<file path="config.mk">
export PLATFORM = asap7
export DESIGN_NAME = out_display_driver
export DESIGN_NICKNAME = d
export VERILOG_FILES = /design/src/rtl/out_display_driver.sv
export SDC_FILE = /design/constraint.sdc
export NUM_CORES = 1
export LEC_CHECK = 0
export BUFFER_PORTS_ARGS = -buffer_cell BUFx3_ASAP7_75t_R
export CAP_MARGIN = 10
export CELL_PAD_IN_SITES_DETAIL_PLACEMENT = 1
export CELL_PAD_IN_SITES_GLOBAL_PLACEMENT = 2
export CORE_MARGIN = 1
export CORE_UTILIZATION = 35
export CORNER = TC
export DETAILED_ROUTE_END_ITERATION = 10
export PLACE_DENSITY = 0.78
export SYNTH_ARGS = -nofsm -noshare
export SYNTH_HDL_FRONTEND = slang
export SYNTH_SLANG_ARGS = --single-unit
</file>
<file path="constraint.sdc">
# times in ps, capacitances in fF
create_clock -name clock -period 1266 [get_ports clock]
set_clock_uncertainty 15 [all_clocks]
set_input_delay 126.6 -clock clock [delete_from_list [all_inputs] [get_ports clock]]
set_output_delay 126.6 -clock clock [all_outputs]
set_load 3 [all_outputs]
</file>
<file path="src/rtl/out_display_driver.sv">
// Captures a signed value on a flagOUT strobe and converts its magnitude to BCD by double-dabble.
// Drives three active-low 7-segment digits plus a sign digit, with leading-zero blanking and overflow dashes.
module out_display_driver #(
  parameter int WIDTH      = 32,
  parameter int SHIFT_BITS = 10
) (
  input  logic             clock,
  input  logic             reset,
  input  logic             flagOUT,
  input  logic [WIDTH-1:0] Value,
  output logic             busy,
  output logic             done,
  output logic [6:0]       OUT_H,
  output logic [6:0]       OUT_T,
  output logic [6:0]       OUT_O,
  output logic [6:0]       OUT_N,
  output logic [1:0]       fsm_state
);

  // Handshake: flagOUT is a load strobe, accepted only when fsm_state is IDLE;
  // busy is high while converting, and done pulses for one cycle in the cycle
  // right after the edge that updated OUT_H/T/O/N.
  typedef enum logic [1:0] {
    IDLE    = 2'd0,
    CONVERT = 2'd1,
    DONE    = 2'd2
  } state_t;

  localparam int CW = $clog2(SHIFT_BITS + 1);
  localparam logic [6:0] BLANK = 7'b1111111;
  localparam logic [6:0] DASH  = 7'b0111111;

  state_t                state;
  logic [11:0]           bcd;
  logic [SHIFT_BITS-1:0] bin;
  logic [CW-1:0]         count;
  logic                  neg;
  logic                  ovf;

  logic                  sign;
  logic [WIDTH-1:0]      mag;
  logic                  too_big;
  logic [11:0]           bcd_adj;
  logic [11:0]           bcd_next;
  logic [SHIFT_BITS-1:0] bin_next;
  logic [3:0]            hd, td, od;

  function automatic logic [6:0] seg7(input logic [3:0] d);
    case (d)
      4'd0:    seg7 = 7'b1000000;
      4'd1:    seg7 = 7'b1111001;
      4'd2:    seg7 = 7'b0100100;
      4'd3:    seg7 = 7'b0110000;
      4'd4:    seg7 = 7'b0011001;
      4'd5:    seg7 = 7'b0010010;
      4'd6:    seg7 = 7'b0000010;
      4'd7:    seg7 = 7'b1111000;
      4'd8:    seg7 = 7'b0000000;
      4'd9:    seg7 = 7'b0010000;
      default: seg7 = BLANK;
    endcase
  endfunction

  function automatic logic [3:0] dabble(input logic [3:0] d);
    dabble = (d >= 4'd5) ? d + 4'd3 : d;
  endfunction

  always_comb begin
    sign     = Value[WIDTH-1];
    mag      = sign ? (WIDTH'(0) - Value) : Value;
    too_big  = mag > WIDTH'(999);
    bcd_adj  = {dabble(bcd[11:8]), dabble(bcd[7:4]), dabble(bcd[3:0])};
    bcd_next = {bcd_adj[10:0], bin[SHIFT_BITS-1]};
    bin_next = {bin[SHIFT_BITS-2:0], 1'b0};
    // Final digits come from the shift result of the last iteration, not the stored one.
    hd       = bcd_next[11:8];
    td       = bcd_next[7:4];
    od       = bcd_next[3:0];
  end

  always_ff @(posedge clock) begin
    if (reset) begin
      state <= IDLE;
      busy  <= 1'b0;
      done  <= 1'b0;
      OUT_H <= BLANK;
      OUT_T <= BLANK;
      OUT_O <= BLANK;
      OUT_N <= BLANK;
      bcd   <= '0;
      bin   <= '0;
      count <= '0;
      neg   <= 1'b0;
      ovf   <= 1'b0;
    end else begin
      case (state)
        IDLE: begin
          done <= 1'b0;
          if (flagOUT) begin
            neg <= sign && (mag != '0);
            if (too_big) begin
              ovf   <= 1'b1;
              state <= DONE;
            end else begin
              bin   <= mag[SHIFT_BITS-1:0];
              bcd   <= '0;
              count <= '0;
              busy  <= 1'b1;
              state <= CONVERT;
            end
          end
        end
        CONVERT: begin
          bcd   <= bcd_next;
          bin   <= bin_next;
          count <= count + 1'b1;
          if (count == CW'(SHIFT_BITS - 1)) begin
            OUT_H <= (hd == 4'd0) ? BLANK : seg7(hd);
            OUT_T <= (hd == 4'd0 && td == 4'd0) ? BLANK : seg7(td);
            OUT_O <= seg7(od);
            OUT_N <= neg ? DASH : BLANK;
            done  <= 1'b1;
            busy  <= 1'b0;
            state <= DONE;
          end
        end
        DONE: begin
          // Overflow enters DONE without a display update; it is registered here, one edge later.
          if (ovf) begin
            OUT_H <= DASH;
            OUT_T <= DASH;
            OUT_O <= DASH;
            OUT_N <= neg ? DASH : BLANK;
            done  <= 1'b1;
            ovf   <= 1'b0;
          end else begin
            done  <= 1'b0;
            state <= IDLE;
          end
        end
        default: state <= IDLE;
      endcase
    end
  end

  assign fsm_state = state;

endmodule

</file>
==> results of run 1 <==
==> final cells by class <==
class	count	area (um^2)
clock buffer	6	0.9477
inverter	64	2.799
clock inverter	2	0.2187
timing repair buffer	61	5.336
multi-input combinational	377	41.07
tap	98	2.858
fill	1106	107.2
sequential	54	15.75
tie	6	0.2624
==> power breakdown <==
group          leakage, nW  switching, mW  internal (mW)
Sequential            11.7       0.000448         0.0508
Clock                 1.59         0.0181         0.0162
Combinational         51.0         0.0104         0.0101
Total                 64.3         0.0290         0.0770
==> metal layers <==
metal | share of wire [%] | track usage [%] | vias to the layer above
M2 | 41 | 16.12 | 2689
M6 | 0 | 0 | 0
M4 | 6.5 | 1.874 | 34
M3 | 50 | 15.41 | 176
M7 | 0 | 0 | -
M5 | 2.7 | 1.825 | 0
M1 | - | - | 2000
==> per-stage QoR <==
stage	cells	area (um^2)	setup WS (ps)	utilization, %
2_1_floorplan	539	62.75	754.7	-
4_1_cts	668	69.24	750.3	39.24
3_3_place_gp	660	68.07	687.1	38.58
3_5_place_dp	660	68.07	682.2	38.58
6_report	668	69.24	745.4	39.24
5_1_grt	668	69.24	737.6	39.24
==> synth_stat cells, drive strengths merged <==
master | n | area (um^2)
OA211 | 26 | 3.033
INV | 64 | 2.799
AOI22 | 2 | 0.2916
AO32 | 22 | 2.566
OR5 | 8 | 0.9331
AO221 | 8 | 1.166
OAI22 | 1 | 0.1458
AOI21 | 4 | 0.4666
AO21 | 48 | 4.199
MAJ | 2 | 0.2624
OA21 | 24 | 2.449
AOI211 | 1 | 0.1750
NAND3 | 2 | 0.3208
AND4 | 7 | 0.7144
AND2 | 20 | 1.750
NAND2 | 36 | 3.149
XOR2 | 7 | 1.123
TIEHI | 1 | 0.04374
OR3 | 23 | 2.012
OA31 | 3 | 0.6561
NOR3 | 2 | 0.3208
AND5 | 3 | 0.3499
OR4 | 30 | 3.062
AO33 | 1 | 0.1458
BUF | 38 | 2.872
XNOR2 | 21 | 3.368
AOI221 | 10 | 2.041
OAI21 | 14 | 1.633
AND3 | 14 | 1.225
AO22 | 4 | 0.5395
OR2 | 13 | 1.137
NOR2 | 21 | 1.837
DFFHQN | 54 | 15.75
==> placed cells by master, fill, tap and decap left out, types with 2 or more instances in the layout <==
master / count
AO32x1: 22
NOR2x1: 21
BUFx4: 5
XNOR2x2: 21
OR5x1: 8
AOI21x1: 4
AOI22x1: 2
OAI21x1: 14
AOI221x1: 10
MAJx2: 2
AO221x1: 8
AND5x1: 3
NAND3x1: 2
OA21x2: 24
AO22x1: 3
AND4x1: 7
OA31x2: 3
OA211x2: 26
INVx1: 64
OR3x1: 23
AND2x2: 20
BUFx3: 61
OR4x1: 30
TIEHIx1: 6
NOR3x1: 2
OR2x2: 13
DFFHQNx1: 54
AO21x1: 48
AND3x1: 14
XOR2x2: 7
NAND2x1: 36
==> cell families (layout without fill, tap and decap cells) <==
logic type	after synthesis	in the layout	share of synthesized area, %
xor+xnor	28	28	7.181
compound gates	168	168	31.20
simple gates	179	179	26.88
flops	54	54	25.18
other cells	1	6	0.06995
buf+inv	102	133	9.070
fa+ha+maj	2	2	0.4197
==> worst min-delay path by stage <==
stage / from / endpoint / slack [ps]
floorplan: bin[1]$_SDFFE_PP0P_ / bin[1]$_SDFFE_PP0P_ / 43
global placement: bin[8]$_SDFFE_PP0P_ / bin[8]$_SDFFE_PP0P_ / 45
detailed placement: bin[5]$_SDFFE_PP0P_ / bin[5]$_SDFFE_PP0P_ / 45
CTS: bin[5]$_SDFFE_PP0P_ / bin[5]$_SDFFE_PP0P_ / 46
global route: bin[6]$_SDFFE_PP0P_ / bin[6]$_SDFFE_PP0P_ / 48
finish: bin[7]$_SDFFE_PP0P_ / bin[7]$_SDFFE_PP0P_ / 45
==> state kept, by name, summed over array words and instances, names as in the netlist <==
name	cells
OUT_N	1
done	1
bcd	12
bin	10
neg	1
OUT_T	7
busy	1
ovf	1
count	4
OUT_O	7
OUT_H	7
fsm_state	2
==> key figures, run 1 <==
Setup path
  • Critical Path Start: Value[4]
  • Reg2reg setup slack: 872 ps
  • Most Frequent Cell on Critical Path: OR5x1
  • Slowest cell on crit path: OR5x1
  • Critical Path Max Stage Delay: 83 ps
  • FF-to-FF Start: fsm_state[0]$_SDFFE_PP0P_
  • CP Capture Type: flip-flop
  • Critical Path Stages: 9
  • Crit-path max FO: 26
  • Crit path cell chain: BUFx3 -> OR5x1 -> OR3x1 -> AND2x2 -> XNOR2x2 -> OR5x1 -> OR4x1 -> OA21x2 -> AO33x2
  • Worst Setup Start Kind: primary input
  • Reg2reg end: OUT_T[4]$_SDFFE_PP1P_
  • Worst r2r path cells: 7
  • Crit path to: count[2]$_SDFFE_PP0P_
  • Critical Path AT: 565 ps
  • Top delay family on crit path: simple AND/OR/NAND/NOR gates
  • CP Class: in2reg
  • CP bufs+invs: 1
  • CP Data Required Time: 1310 ps

Drt
  • DRT iter0 DRCs: 117
  • Vias/cell: 7.334
  • First drt pass iteration count: 4
  • M2 Routed Length: 582 um
  • ANT nets after route: 0
  • Final wirelength: 1419 um
  • Vias: 4899
  • DRC: 0
  • M4 wire length: 92 um
  • Routed len/inst: 2.124 um
  • M3 routed WL: 706 um

STA
  • Max Slew Vio Count: 0
  • Final setup TNS: 0 ps
  • Final period demand of the worst path: 520.6 ps
  • # setup viols final: 0
  • Fin Hold WS: 45.19 ps
  • Relative slew slack: 62.89%
  • Final hold vios: 0
  • Fin crit share: 41.12%
  • Maximum clock frequency: 1921 MHz
  • RSZ-0062 raised after global routing: false
  • Worst Max-Slew Pin Slew: 118.7 ps

Power and ir drop
  • Pwr/cell area: 1532 nW/um^2
  • Tot Pwr: 106.1 uW
  • Peak supply drop: 0.0006248 V
  • Static Leak: 64.29 nW

Logic synthesis
  • Syn Area/Cell: 0.1171 um^2
  • Post-Syn Area: 62.53 um^2
  • Synth cell types: 36
  • Post-Syn Instances: 534
  • Synthesis Warnings: 1
  • Sequential cell area fraction in the yosys report: 25.18%
  • Synth Register Bits: 54

Cells and area
  • Diode count: 0
  • Synth-to-layout area growth: 10.72%
  • Nets@finish: 604
  • Share of layout cells above drive strength 1: 32.81%

Clock tree
  • Clk sinks: 54
  • Post-CTS setup buffers: 0
  • Clock transition at path regs: 33 ps
  • Post-CTS sizing: 0
  • Clock Path Buffers: 2
  • CTS tree: built
  • H-tree level count: 2
  • Clock Tree Root: BUFx4
  • Hold-fix buffers at CTS: 0
  • Worst-Skew Late Latency: 61 ps
  • Num CTS Buffers: 5

Floorplanning
  • Die extent in y: 15.37 um
  • Core area: 176.5 um^2
  • Initial core utilization: 35.44%
  • # IOs: 67
  • Die area: 236.1 um^2
  • Rows: 49
  • Die Wd: 15.37 um

Min path
  • Hold crit path type: reg2reg
  • Hold depth: 1

Placed design
  • Dpl hpwl: 1081 um
  • GPL Wtd Cong: 0.5432
  • I/O Buffers: 60

Run
  • Number of max-cap violations: 0

Global routing
  • Largest net degree at the start of global routing: 40
  • GRT Util Overall: 7.302%
  • First-pass GRT wire length: 2272 um
  • Vias in the first global route: 4786
  • Total gr overflow: 0

Status
  • Outcome: finished, final reports clean
Note: power is estimated with default switching activity, not from simulation.
==> run 2, diff against run 1 <==
- clock period: 1266 -> 505 ps (I/O delays scaled with it)
==> key figures, run 2 (synthesis gave the netlist of run 1 again) <==
Clock tree
  • H-tree level count: 2
  • Clock transition at path regs: 38 ps
  • Post-CTS sizing: 0
  • Worst-Skew Late Latency: 63 ps
  • CTS tree: built
  • Post-CTS setup buffers: 0
  • Clk sinks: 54
  • Num CTS Buffers: 5
  • Hold-fix buffers at CTS: 1
  • Clock Tree Root: BUFx4
  • Clock Path Buffers: 2

STA
  • Max Slew Vio Count: 0
  • Final setup TNS: 0 ps
  • Maximum clock frequency: 2412 MHz
  • Final hold vios: 0
  • Final period demand of the worst path: 414.5 ps
  • Relative slew slack: 63.99%
  • Worst Max-Slew Pin Slew: 115.2 ps
  • RSZ-0062 raised after global routing: false
  • # setup viols final: 0
  • Fin Hold WS: 3.219 ps
  • Fin crit share: 82.08%

Floorplanning
  • Die extent in y: 15.37 um
  • Die Wd: 15.37 um
  • Core area: 176.5 um^2
  • Initial core utilization: 35.44%
  • Die area: 236.1 um^2
  • # IOs: 67
  • Rows: 49

Global routing
  • Total gr overflow: 0
  • GRT Util Overall: 7.475%
  • Vias in the first global route: 4735
  • Largest net degree at the start of global routing: 38
  • First-pass GRT wire length: 2300 um

Cells and area
  • Share of layout cells above drive strength 1: 33.62%
  • Diode count: 0
  • Nets@finish: 611
  • Fin area: 69.81 um^2
  • Fill cells: 1113
  • Most frequent cells in the layout: BUFx3 (66), INVx1 (64), DFFHQNx1 (54), AO21x1 (48), NAND2x1 (36)
  • Commonest non-fill, non-tap cell in the layout: BUFx3
  • Largest Register: bcd
  • Largest register FFs: 12
  • Largest regs: bcd (12), bin (10)
  • Synth-to-layout area growth: 11.63%

Drt
  • DRC: 0
  • M4 wire length: 99 um
  • M2 Routed Length: 588 um
  • DRT iter0 DRCs: 172
  • Final wirelength: 1459 um
  • Vias: 5051
  • Routed len/inst: 2.161 um
  • Vias/cell: 7.483
  • First drt pass iteration count: 4
  • ANT nets after route: 0
  • M3 routed WL: 732 um

Setup path
  • CP Capture Type: flip-flop
  • CP Data Required Time: 549 ps
  • Slowest cell on crit path: OR5x1
  • Worst Setup Start Kind: primary input
  • Critical Path AT: 458 ps
  • Most Frequent Cell on Critical Path: OR5x1
  • CP Class: in2reg
  • Critical Path Max Stage Delay: 59 ps
  • Crit-path max FO: 11
  • Crit path cell chain: BUFx2 -> BUFx3 -> OR5x1 -> OR3x1 -> OA211x2 -> OR3x1 -> OR5x1 -> OR5x1 -> OA21x2 -> BUFx3 -> OA211x2

Placed design
  • I/O Buffers: 60
  • Dpl hpwl: 1131 um
  • GPL Wtd Cong: 0.5502
  • DP Area: 68.66 um^2

Power and ir drop
  • Static Leak: 65.16 nW
  • Peak supply drop: 0.001582 V
  • Pwr/cell area: 3603 nW/um^2

Status
  • Outcome: finished, final reports clean

Min path
  • Hold crit path type: in2reg

Run
  • Number of max-cap violations: 0
==> run 2: changes by cell type in the layout (fill, tap and decap cells not counted), sizes merged <==
cell     before  now
BUF          67   73
CKINVDC       0    1
==> run 2: layer usage <==
layer,global-route usage [%],vias up,part of all wire [%]
M7,0,-,0
M6,0,0,0
M5,1.718,0,2.6
M4,1.789,34,6.8
M3,15.84,217,50
M2,16.68,2786,40
M1,-,2014,-
==> run 2: worst paths after layout <==
kind	start	to	slack (ps)	cells past startpoint
worst min register to register	bin[6]$_SDFFE_PP0P_	bin[6]$_SDFFE_PP0P_	45	1
worst min-delay path	Value[2]	bin[2]$_SDFFE_PP0P_	3	3
worst max register to register	fsm_state[0]$_SDFFE_PP0P_	OUT_T[4]$_SDFFE_PP1P_	110	7
worst max-delay path	Value[0]	count[1]$_SDFFE_PP0P_	90	11
==> run 2: final cells by class <==
type | count | area [um^2] | area share (%)
multi-input cells | 377 | 41.07 | 58.83
flip-flops and latches | 54 | 15.75 | 22.56
repair buffers | 68 | 5.992 | 8.584
well taps | 98 | 2.858 | 4.094
inverters | 64 | 2.799 | 4.010
clock inverters | 3 | 0.5686 | 0.8145
clock buffers | 5 | 0.5103 | 0.7310
tie cells | 6 | 0.2624 | 0.3759
==> run 2: report_power, final <==
| part | switching [mW] | total [mW] | internal [mW] |
|---|---|---|---|
| Sequential | 0.00115 | 0.128 | 0.127 |
| Combinational | 0.0265 | 0.0521 | 0.0255 |
| Clock | 0.0482 | 0.0710 | 0.0228 |
==> run 2: worst max-delay path: cells and delay by family <==
kind            cells  cell delay [ps]
buf+inv             3               66
compound gates      3              106
simple gates        5              231
==> run 2: metrics by stage <==
stage	power (mW)	instances	worst slack, ps	utilization [%]
2_1_floorplan	0.1714	539	69.76	-
3_3_place_gp	0.1857	666	43.15	38.91
3_5_place_dp	0.1861	666	34.99	38.91
4_1_cts	0.2529	675	92.74	39.56
5_1_grt	0.2584	675	84.26	39.56
6_report	0.2515	675	90.47	39.56
